**src/rtl/cpu_pkg.sv**
```systemverilog
// Shared definitions for the 16-bit CPU: default widths, instruction
// field positions and opcode constants used by fetch and decode.
package cpu_pkg;

  // Default datapath widths
  localparam int DEFAULT_ADDR_W  = 8;
  localparam int DEFAULT_INSTR_W = 16;

  // Instruction field positions: opcode [15:11], rd [10:8], imm8 [7:0]
  localparam int OPCODE_MSB = 15;
  localparam int OPCODE_LSB = 11;
  localparam int RD_MSB     = 10;
  localparam int RD_LSB     = 8;
  localparam int IMM_MSB    = 7;
  localparam int IMM_LSB    = 0;

  // Opcode constants
  localparam logic [4:0]  OP_JMPI = 5'b10011;
  localparam logic [4:0]  OP_BRN  = 5'b10111;
  localparam logic [15:0] OP_NOP  = 16'h0000;

  // Fetch unit control states
  typedef enum logic {
    IDLE = 1'b0,
    RUN  = 1'b1
  } fetch_state_t;

endpackage

```
**src/rtl/fetch_predecode.sv**
```systemverilog
// Combinational pre-decode of the raw ROM word: flags an unconditional
// JMPI and extracts its immediate target so fetch can fold the jump.
module fetch_predecode
  import cpu_pkg::*;
#(
  parameter int ADDR_W  = DEFAULT_ADDR_W,
  parameter int INSTR_W = DEFAULT_INSTR_W
) (
  input  logic [INSTR_W-1:0] rom_data,
  output logic               is_jmpi,
  output logic [ADDR_W-1:0]  jmpi_target
);

  // Opcode compare and immediate extraction, zero-extended to the PC width
  always_comb begin
    is_jmpi     = (rom_data[OPCODE_MSB:OPCODE_LSB] == OP_JMPI);
    jmpi_target = ADDR_W'(rom_data[IMM_MSB:IMM_LSB]);
  end

endmodule

```
**src/rtl/fetch_unit.sv**
```systemverilog
// Instruction fetch stage: owns the PC, addresses the combinational
// instruction ROM and hands captured words to decode over valid/ready.
// Optional feature macro: FETCH_JMPI_FOLD_EN (JMPI resolved inside fetch).
module fetch_unit
  import cpu_pkg::*;
#(
  parameter int               ADDR_W   = DEFAULT_ADDR_W,
  parameter int               INSTR_W  = DEFAULT_INSTR_W,
  parameter logic [ADDR_W-1:0] RESET_PC = '0
) (
  input  logic               clk,
  input  logic               rst,
  input  logic               fetch_en,
  output logic [ADDR_W-1:0]  rom_addr,
  input  logic [INSTR_W-1:0] rom_data,
  output logic [INSTR_W-1:0] ir,
  output logic [ADDR_W-1:0]  ir_pc,
  output logic               ir_valid,
  input  logic               ir_ready,
  input  logic               redirect_valid,
  input  logic [ADDR_W-1:0]  redirect_pc
);

  fetch_state_t      state;
  logic [ADDR_W-1:0] pc;
  logic              load;

`ifdef FETCH_JMPI_FOLD_EN
  logic              is_jmpi;
  logic [ADDR_W-1:0] jmpi_target;

  fetch_predecode #(
    .ADDR_W  (ADDR_W),
    .INSTR_W (INSTR_W)
  ) u_predecode (
    .rom_data    (rom_data),
    .is_jmpi     (is_jmpi),
    .jmpi_target (jmpi_target)
  );
`endif

  // The ROM has no latency, so its address is simply the current PC
  assign rom_addr = pc;

  // A new word may be captured when running and the IR slot is free or draining
  assign load = (state == RUN) && fetch_en && (!ir_valid || ir_ready);

  // FSM, PC and IR update; priority is reset > redirect > load > hold
  always_ff @(posedge clk or posedge rst) begin
    if (rst) begin
      state    <= IDLE;
      pc       <= RESET_PC;
      ir       <= INSTR_W'(OP_NOP);
      ir_pc    <= '0;
      ir_valid <= 1'b0;
    end else begin
      state <= fetch_en ? RUN : IDLE;
      if (redirect_valid) begin
        pc       <= redirect_pc;
        ir_valid <= 1'b0;
      end else if (load) begin
`ifdef FETCH_JMPI_FOLD_EN
        if (is_jmpi) begin
          pc       <= jmpi_target;
          ir_valid <= 1'b0;
        end else begin
          ir       <= rom_data;
          ir_pc    <= pc;
          ir_valid <= 1'b1;
          pc       <= pc + ADDR_W'(1);
        end
`else
        ir       <= rom_data;
        ir_pc    <= pc;
        ir_valid <= 1'b1;
        pc       <= pc + ADDR_W'(1);
`endif
      end else if (ir_valid && ir_ready) begin
        ir_valid <= 1'b0;
      end
    end
  end

endmodule

```
**config.mk**
```make
export PLATFORM = ihp-sg13g2
export DESIGN_NAME = fetch_unit
export DESIGN_NICKNAME = d
export VERILOG_FILES = /design/src/rtl/cpu_pkg.sv /design/src/rtl/fetch_predecode.sv /design/src/rtl/fetch_unit.sv
export SDC_FILE = /design/constraint.sdc
export NUM_CORES = 1
export LEC_CHECK = 0
export BUFFER_PORTS_ARGS = -buffer_cell sg13g2_buf_2
export CAP_MARGIN = 20
export CORE_MARGIN = 24
export CORE_UTILIZATION = 30
export DETAILED_ROUTE_END_ITERATION = 8
export HOLD_SLACK_MARGIN = 0.02
export PLACE_DENSITY_LB_ADDON = 0.2
export SYNTH_ARGS = -nofsm -noshare
export SYNTH_HDL_FRONTEND = slang
export SYNTH_SLANG_ARGS = --single-unit
```
**constraint.sdc**
```tcl
create_clock -name clk -period 1.1 [get_ports clk]
set_clock_uncertainty 0.15 [all_clocks]
set_input_delay 0.22 -clock clk [delete_from_list [all_inputs] [get_ports clk]]
set_output_delay 0.22 -clock clk [all_outputs]
set_load 0.05 [all_outputs]
```
### Word level (Yosys, flattened, before mapping)

Index checks and enable logic that the tools add are counted.

| word-level totals | value |
|---|---|
| flip-flop bits (word level) | 34 |
| input port bits | 29 |
| output and inout bits | 33 |
| word-level logic and storage cells | 21 |

| operators by class | value |
|---|---|
| $add $sub $neg | 1 |
| mux-type cells | 6 |
| bitwise operators | 1 |
| reduce and logical (&&, ||, !) cells | 8 |

Operator list:

| cell | count |
|---|---|
| 2-to-1 mux 8 bit | 2 |
| adder 8 x 1 -> 8 bit (second input constant) | 1 |
| 2-to-1 mux 1 bit | 4 |
| logical AND 1 bit | 3 |
| nonzero test 3 bit | 1 |
| AND reduction 2 bit | 1 |
| nonzero test 2 bit | 1 |
| logical NOT 1 bit | 1 |
| logical OR 1 bit | 1 |
| inverter 1 bit | 1 |

### Logic depth before layout (Yosys ltp)

Gate-level depths: netlist of run 1.

| logic depth | value |
|---|---|
| depth after elaboration | 5 |
| depth in mapped cells | 4 |
| gate-level depth less buffers | 4 |

### Worst setup path before layout of run 1

OpenSTA, ideal clock, no wires.

| timing | value |
|---|---|
| path type | register to register |
| from | register ir_valid |
| to | register ir_pc[2] |
| library setup time | 0.124 ns |
| arrival time | 0.991 ns |
| data required time | 0.826 ns |
| slack | -0.165 ns |
| stages on the path, launching flop included | 5 |
| path buffers | 1 |
| clock period less this slack | 1.265 ns |
| path through | dfrbpq_1 > nor2b_2 > nor3_2 > buf_8 > mux2_1 |

| on the way | value |
|---|---|
| word-level cells in the longest chain between the ends | 4 |

Ends and longest elaborated chain:

| what | line | text |
|---|---|---|
| start: declaration | fetch_unit.sv:18 | `output logic ir_valid,` |
| start signal: assignment | fetch_unit.sv:55 | `ir_valid <= 1'b0;` |
| start signal: assignment | fetch_unit.sv:60 | `ir_valid <= 1'b0;` |
| start signal: assignment | fetch_unit.sv:75 | `ir_valid <= 1'b1;` |
| logical NOT 1 bit | fetch_unit.sv:46 | `assign load = (state == RUN) && fetch_en && (!ir_valid \|\| ir_ready);` |
| logical OR 1 bit | fetch_unit.sv:46 |  |
| logical AND 1 bit | fetch_unit.sv:46 |  |
| AND reduction 2 bit (no source line) | -- |  |
| end signal: assignment | fetch_unit.sv:74 | `ir_pc <= pc;` |
| end: declaration | fetch_unit.sv:17 | `output logic [ADDR_W-1:0] ir_pc,` |

No other way between the ends.
A chain may end at the register's enable or synchronous reset.

### Final worst setup path of run 1

| timing | value |
|---|---|
| from | input fetch_en |
| to | register pc[1] (netlist: rom_addr[1]) |

| on the way | value |
|---|---|
| word-level cells in the longest chain between the ends | 3 |

Ends and longest elaborated chain:

| what | line | text |
|---|---|---|
| start: declaration | fetch_unit.sv:13 | `input logic fetch_en,` |
| logical AND 1 bit (2 in series) | fetch_unit.sv:46 |  |
| nonzero test 2 bit (no source line) | -- |  |
| end signal: assignment | fetch_unit.sv:59 | `pc <= redirect_pc;` |
| end signal: assignment | fetch_unit.sv:76 | `pc <= pc + ADDR_W'(1);` |
| end: declaration | fetch_unit.sv:25 | `logic [ADDR_W-1:0] pc;` |

No other way between the ends.

==> flow_summary.yaml, run 1 <==
run_status:
  status: "finished clean"
floorplan:
  start_util: 0.312
  die_w_um: 142
  die_area_um2: 20100
  n_tap_cell: 0
  io_pins: 62
  rows: 24
  core_um2: 8490
  die_y_um: 142
drt:
  wl_per_cell_um: 29.3
  vias_per_cell: 5.29
  drtAntennaViolNets: 0
  drt_iter0_drc: 62
  vias: 1174
  drc: 0
  firstDrtPassIters: 4
  routed_wl_um: 6500
place:
  placed_cell_area_um2: 3370
  place_inst: 185
  port_buffers: 61
  finalWeightedCongestion: 0.566
  place_hpwl_um: 5040
timing:
  drv_slew: 0
  tns_ns: 0
  setup_viol: 0
  tightest_slew_ns: 0.227
  fanout_violations: 0
  timing.slew.headroom: 0.910
  max_freq_mhz: 935
  rsz0062_at_grt: "true"
  period_share: 0.972
  timing_hold_violations_final: 0
  holdWs_ns: 0.0434
  post-route-min-period_ns: 1.07
clocking:
  path_clk_slew_ns: 0.04
  htree_num_levels: 3
  clock-root-buffer: "buf_4"
  cts_tree: "done"
  clk_latency_ns: 0.23
  cts_num_sinks: 34
  cts_buffers: 9
  clockBufferDepth: 2
synth:
  yosysUniqueCellTypes: 22
  synth_area_um2: 2650
  synthCells: 109
  yosys_warnings: 1
  ys_ff_latch: 34
  syn-num-nets: 138
  yosysSeqAreaShare: 0.630
  synth.avg_cell_area_um2: 24.3
cells_and_area:
  fin_area_um2: 3910
  mostFrequentLayoutCell: "buf_2"
  nFillCells: 503
  syn_to_final_growth_pct: 47.7
  fin_cells: 222
  drive_above_1_share: 0.432
  final_nets: 246
  most-common-layout-cells: "64 x buf_2, 27 x dfrbpq_1, 21 x mux2_1"
  diodes: 0
critical_path:
  crit_arrival_ns: 1.02
  critPathKind: "primary input to flop"
  start_kind: "primary input"
  endpoint_kind: "flop"
  required_ns: 1.05
  path_max_fanout: 2
grt:
  globalRouteOverflowTotal: 0
  grt_pass1_wl_um: 9040
  grt_pass1_vias: 1226
  grt_util_all_layers: 0.0448
  grt_antenna_before_repair: 0
  grt_start_max_net_pins: 9
power_and_ir_drop:
  p_leak_uw: 0.316
  fin_total_pwr_uw: 3530
  vdd_drop_max_mv: 4.79
  p_per_area_nw_per_um2: 904
worst_hold_path:
  hp-class: "primary input to flop"
run:
  maxCapViolations: 0
logic make-up (layout without fill, tap and decap cells):
family | count (synthesis) | in the layout | share of synthesized area
compound gates | 8 | 8 | 0.0295
simple gates | 26 | 26 | 0.0919
flops | 34 | 34 | 0.630
buf+inv | 9 | 122 | 0.0364
mux | 25 | 25 | 0.174
xor+xnor | 7 | 7 | 0.0384
power breakdown:
group | internal, µW | switching [µW]
Combinational | 330 | 538
Clock | 326 | 310
Sequential | 1940 | 86.5
Total | 2590 | 934
flip-flops by register name, indices dropped and copies added (netlist names):
| name | cells |
|---|---|
| ir_pc | 8 |
| state | 1 |
| rom_addr | 8 |
| ir | 16 |
| ir_valid | 1 |
stage by stage:
stage | utilization | setup WS [ns]
global route | 0.460 | -0.00709
CTS | 0.432 | 0.00242
global placement | 0.396 | -0.0633
finish | 0.460 | 0.0303
detailed placement | 0.396 | -0.0655
floorplan | - | -0.101
timing repair:
| action | in CTS | in global routing |
|---|---|---|
| pin swaps | 0 | 2 |
| resized for setup | 2 | 4 |
| gates cloned | 0 | 0 |
| hold buffers | 7 | 12 |
| endpoints found under the setup margin | 2 | 13 |
| setup buffers | 0 | 2 |
| endpoints found under the hold margin | 7 | 13 |
worst paths after layout:
kind | slack [ns] | cells after the start | end | from
max | 0.03 | 6 | rom_addr[1] | fetch_en
min | 0.04 | 2 | rom_addr[6] | redirect_pc[6]
max reg2reg | 0.04 | 5 | rom_addr[6] | ir_valid
min reg2reg | 0.17 | 1 | ir[0] | ir[0]
max in group asynchronous | 0.40 | 3 | ir_pc[4] | rst
min in group asynchronous | 0.10 | 2 | ir[14] | rst
cell usage after synthesis:
library cell,number,area share
a21oi_1,1,0.0034
a221oi_1,1,0.0055
buf_1,1,0.0027
buf_4,1,0.0055
buf_8,2,0.018
dfrbpq_1,34,0.63
inv_1,5,0.010
mux2_1,21,0.14
mux2_2,4,0.030
nand2_1,8,0.022
nand2_2,1,0.0041
nand2b_1,2,0.0069
nand3_1,1,0.0034
nand4_1,3,0.012
nor2_1,2,0.0055
nor2b_2,1,0.0048
nor3_1,3,0.010
nor3_2,1,0.0062
nor4_1,4,0.016
o21ai_1,6,0.021
xnor2_1,6,0.033
xor2_1,1,0.0055
layer usage:
metal / GRT usage / vias up / wire [µm]
Metal5: 0 / - / 0
Metal4: 0 / 0 / 95
Metal3: 0.0651 / 17 / 2470
Metal1: - / 637 / -
Metal2: 0.121 / 520 / 3930
worst max-delay path, cell delays in order:
cell and delay [ns]:
buf_2 0.06, dlygate4sd3_1 0.36, buf_1 0.08, nand4_1 0.10, xor2_1 0.12, o21ai_1 0.08
final cells by class:
| cell class | count | area, µm² | area share |
|---|---|---|---|
| clock inverter | 6 | 32.7 | 0.00836 |
| inverter | 5 | 29.0 | 0.00743 |
| clock buffer | 10 | 138 | 0.0353 |
| sequential | 34 | 1680 | 0.430 |
| timing repair buffer | 101 | 1120 | 0.286 |
| multi-input combinational | 66 | 913 | 0.234 |
No activity file was read; power rests on OpenSTA's default activity.
==> run 2: changes to the inputs <==
--- a/config.mk
+++ b/config.mk
@@ -11,2 +11,3 @@
 export CORE_UTILIZATION = 30
+export CTS_CLUSTER_SIZE = 5
 export DETAILED_ROUTE_END_ITERATION = 8
--- a/constraint.sdc
+++ b/constraint.sdc
@@ -4,2 +4,2 @@
 set_output_delay 0.22 -clock clk [all_outputs]
-set_load 0.05 [all_outputs]
+set_load 0.1 [all_outputs]
==> run 2 against run 1 <==
  * Cell count shrank 2.3%
  * Via count shrank 2.2%
  * Critical path depth shrank 1
  * Register-to-register slack is essentially flat
  * Wire length shrank 7.0%
  * Die area is the same
  * Global-route usage shrank 0.25 points
  * Critical path type is now flop to flop
  * Highest routed layer unchanged
==> flow_summary.yaml, run 2 (synthesis results as in run 1) <==
cells_and_area:
  seq_area_um2: 1680
  mostFrequentLayoutCell: "buf_2"
  fin_cells: 217
  nFillCells: 513
  largest_reg_flops: 16
  syn_to_final_growth_pct: 45.7
  multi_input_area_um2: 913
  utilization: 0.454
  final_nets: 241
  largest-register: "ir"
  most-common-layout-cells: "64 x buf_2, 26 x dfrbpq_1, 21 x mux2_1"
  diodes: 0
  drive_above_1_share: 0.465
critical_path:
  crit_arrival_ns: 1.03
  endpoint_kind: "flop"
  crit_path_max_incr_delay_ns: 0.20
  crit_buf_inv: 1
  path_cells: "nor2b_2 > buf_2 > nor4_1 > xnor2_1 > o21ai_1"
  path_max_fanout: 5
  crit_slowest_cell: "nor4_1"
  critPathKind: "flop to flop"
  critPathTopFamily: "simple AND/OR/NAND/NOR gates"
  r2r-start: "ir_valid"
  cp-startpoint: "ir_valid"
  required_ns: 1.06
  start_kind: "flop"
clocking:
  cts_num_sinks: 34
  cts_buffers: 9
  cts_tree: "done"
  path_clk_slew_ns: 0.04
  htree_num_levels: 3
  clock-root-buffer: "buf_4"
  clk_latency_ns: 0.22
  clockBufferDepth: 2
place:
  place_inst: 186
  finalWeightedCongestion: 0.568
  port_buffers: 61
  place_hpwl_um: 4780
timing:
  tns_ns: 0
  rsz0062_at_grt: "true"
  timing_hold_violations_final: 0
  period_share: 0.977
  tightest_slew_ns: 0.226
  drv_slew: 0
  fanout_violations: 0
  post-route-min-period_ns: 1.07
  timing.slew.headroom: 0.910
  max_freq_mhz: 930
  setup_viol: 0
power_and_ir_drop:
  p_per_area_nw_per_um2: 1020
  p_leak_uw: 0.318
  vdd_drop_max_mv: 8.00
floorplan:
  die_area_um2: 20100
  core_um2: 8490
  die_w_um: 142
  die_y_um: 142
  start_util: 0.312
  io_pins: 62
  n_tap_cell: 0
  rows: 24
drt:
  routed_wl_um: 6040
  drtAntennaViolNets: 0
  wl_per_cell_um: 27.8
  firstDrtPassIters: 4
  drt_iter0_drc: 53
  vias: 1148
  drc: 0
  vias_per_cell: 5.29
grt:
  grt_use_metal4: 0
  globalRouteOverflowTotal: 0
  grt_util_all_layers: 0.0423
  grt_pass1_vias: 1229
  grt.metal2_usage: 0.0985
  top_usage_layer: "Metal2"
  grt_start_max_net_pins: 9
  grt_antenna_before_repair: 0
  grt_pass1_wl_um: 8670
  metal3_usage: 0.0733
run_status:
  status: "finished clean"
worst_hold_path:
  holdCritStartpoint: "redirect_pc[2]"
  hp-class: "primary input to flop"
run:
  maxCapViolations: 0
-- run 2: metrics by stage --
step	hold slack, ns	total power (µW)	setup WS (ns)	instance area, µm²
after floorplan	0.102	2980	-0.181	2660
after global placement	0.158	3260	-0.0491	3380
after detailed placement	0.159	3270	-0.0835	3380
after CTS	0.0210	3950	0.0121	3720
after global routing	0.0208	4080	-0.00809	3860
final	0.0311	3940	0.0250	3860
-- run 2: what timing repair did --
item                                    4_1_cts  5_1_grt
endpoints found under the hold margin         6        5
hold buffers                                  6        5
endpoints found under the setup margin        6       22
pin swaps                                     0        4
setup buffers                                 0        4
gates resized for setup                       9        5
-- run 2: worst reg2reg max path, stage delays in order, from the launching register on --
cell and delay, ns:
dfrbpq_2 0.19, nor2b_2 0.10, buf_2 0.11, nor4_1 0.20
xnor2_1 0.13, o21ai_1 0.07
-- run 2: area by class of cell --
class / instances / area share
Multi-Input combinational cell: 66 / 0.237
Timing Repair Buffer: 96 / 0.276
Clock inverter: 6 / 0.00847
Clock buffer: 10 / 0.0358
Sequential cell: 34 / 0.436
Inverter: 5 / 0.00753
-- run 2: path summary, 6_finish.rpt --
check	to	slack (ns)	depth (start not counted)
setup / recovery	rom_addr[5]	0.03	5
hold / removal	rom_addr[2]	0.03	3
setup reg to reg	rom_addr[5]	0.03	5
hold reg to reg	ir_pc[3]	0.17	1
max in group asynchronous	rom_addr[5]	0.48	3
min in group asynchronous	rom_addr[6]	0.12	2
-- run 2: routing by layer --
metal / vias to the layer above / routed length [µm]
Metal5: - / 0
Metal4: 0 / 14
Metal3: 6 / 2980
Metal2: 522 / 3050
Metal1: 620 / -
-- run 2: report_power, final --
part | switching, µW | internal, µW | total (µW)
Sequential | 81.7 | 1940 | 2020
Combinational | 936 | 336 | 1270
Clock | 316 | 326 | 642
Total | 1330 | 2600 | 3940
==> run 3: changes to the inputs <==
Clock period 1.1 ns to 1.03 ns, I/O delays scaled along.
==> run 3 against run 2 <==
  * Largest cell class is now non-clock buffers
  * Global-route usage rose by 0.34 points
  * Cell count is 14% higher
  * Critical path type unchanged
  * Combinational power rose by 25%
  * Via count grew 9.4%
  * The run now ends with negative setup slack unresolved
  * Setup slack worse by 0.089 ns
  * Utilization up 9.1 points
  * Fmax decreased by 1.7%
  * Hold slack gained 0.012 ns
==> flow_summary.yaml, run 3 (synthesis results as in run 1) <==
timing:
  timing_hold_violations_final: 0
  tightest_slew_ns: 0.221
  finalWorstSetupSlack_ns: -0.0637
  fanout_violations: 0
  setup_viol: 26
  period_share: 1.06
  post-route-min-period_ns: 1.09
  rsz0062_at_grt: "true"
  timing.slew.headroom: 0.912
  drv_slew: 0
  max_freq_mhz: 914
cells_and_area:
  largest_reg_flops: 16
  final_nets: 271
  most-common-layout-cells: "40 x buf_2, 33 x buf_4, 25 x dfrbpq_1"
  diodes: 0
  syn_to_final_growth_pct: 75.0
  mostFrequentLayoutCell: "buf_2"
  drive_above_1_share: 0.457
  largest-register: "ir"
critical_path:
  r2r_cells: 5
  crit_arrival_ns: 1.05
  r2r-start: "state"
  endpoint_kind: "flop"
  crit_end: "rom_addr[6]"
  start_kind: "flop"
  critPathKind: "flop to flop"
  cp-startpoint: "state"
  path_max_fanout: 4
  r2r_end: "rom_addr[6]"
  required_ns: 0.99
  r2r_slack_ns: -0.06
grt:
  grt_pass1_wl_um: 9610
  globalRouteOverflowTotal: 0
  grt_pass1_vias: 1382
  grt_util_all_layers: 0.0457
  top_usage_layer: "Metal2"
  grt_antenna_before_repair: 0
  grt.metal2_usage: 0.112
  metal3_usage: 0.0748
  grt_start_max_net_pins: 9
  grt_use_metal4: 0
place:
  port_buffers: 61
  finalWeightedCongestion: 0.568
  place_hpwl_um: 4980
  dpl_worst_slack_ns: -0.128
floorplan:
  n_tap_cell: 0
  io_pins: 62
  die_y_um: 142
  rows: 24
  die_w_um: 142
  start_util: 0.312
  die_area_um2: 20100
  core_um2: 8490
power_and_ir_drop:
  p_per_area_nw_per_um2: 959
  p_leak_uw: 0.292
  vdd_drop_max_mv: 6.84
  fin_total_pwr_uw: 4440
drt:
  routed_wl_um: 6780
  vias_per_cell: 5.09
  drc: 0
  drt_iter0_drc: 63
  vias: 1256
  firstDrtPassIters: 4
  drtAntennaViolNets: 0
  wl_per_cell_um: 27.5
run_status:
  violations: "negative setup slack"
  status: "finished with violations"
clocking:
  path_clk_slew_ns: 0.04
  cts_buffers: 9
  htree_num_levels: 3
  cts_tree: "done"
  cts_num_sinks: 34
  clockBufferDepth: 2
  clock-root-buffer: "buf_4"
  clk_latency_ns: 0.22
run:
  maxCapViolations: 0
worst_hold_path:
  hp-class: "primary input to flop"
## run 3: metal layers
layer,routed length [µm],share of wire,vias up
Metal1,-,-,679
Metal2,3730,0.55,564
Metal3,3010,0.44,13
Metal4,40,0.0059,0
Metal5,0,0,-
## run 3: what timing repair did
item,in CTS,in global routing
resized for setup,30,41
endpoints found under the setup margin,31,58
setup buffers,7,8
cloned,0,0
pin swaps,5,8
hold endpoints to repair,13,11
hold buffers,13,11
## run 3: metrics by stage
| stage | hold WS [ns] | util | cell area (µm²) | TNS, ns | cells |
|---|---|---|---|---|---|
| floorplan | 0.0882 | - | 2660 | -6.21 | 109 |
| global placement | 0.158 | 0.406 | 3450 | -1.48 | 195 |
| detailed placement | 0.158 | 0.406 | 3450 | -1.98 | 195 |
| CTS | 0.0200 | 0.481 | 4080 | -0.125 | 231 |
| global route | 0.0327 | 0.545 | 4630 | -1.53 | 247 |
| finish | 0.0434 | 0.545 | 4630 | -0.410 | 247 |
## run 3: power breakdown
group	switching (µW)	internal (µW)	total [µW]
Sequential	93.4	2070	2170
Clock	330	348	679
Combinational	1030	560	1590
Total	1460	2980	4440
## run 3: worst min path at each step
stage,startpoint,end,cells after the start
floorplan,fetch_en,state,0
global placement,ir[14],ir[14],1
detailed placement,ir[0],ir[0],1
CTS,rom_data[14],ir[14],2
global route,redirect_pc[7],rom_addr[7],3
finish,redirect_pc[7],rom_addr[7],3
## run 3: cell type report
type	count	area (µm²)
Clock buffer	10	138
Clock inverter	6	32.7
Fill cell	443	3860
Inverter	5	29.0
Multi-Input combinational cell	66	938
Sequential cell	34	1680
Timing Repair Buffer	126	1810
## run 3: worst max-delay path, cell delays in order (launching register included)
cell      delay, ns
dfrbpq_2       0.20
nand2_2        0.08
buf_4          0.11
nor4_2         0.19
xnor2_1        0.14
mux2_1         0.11
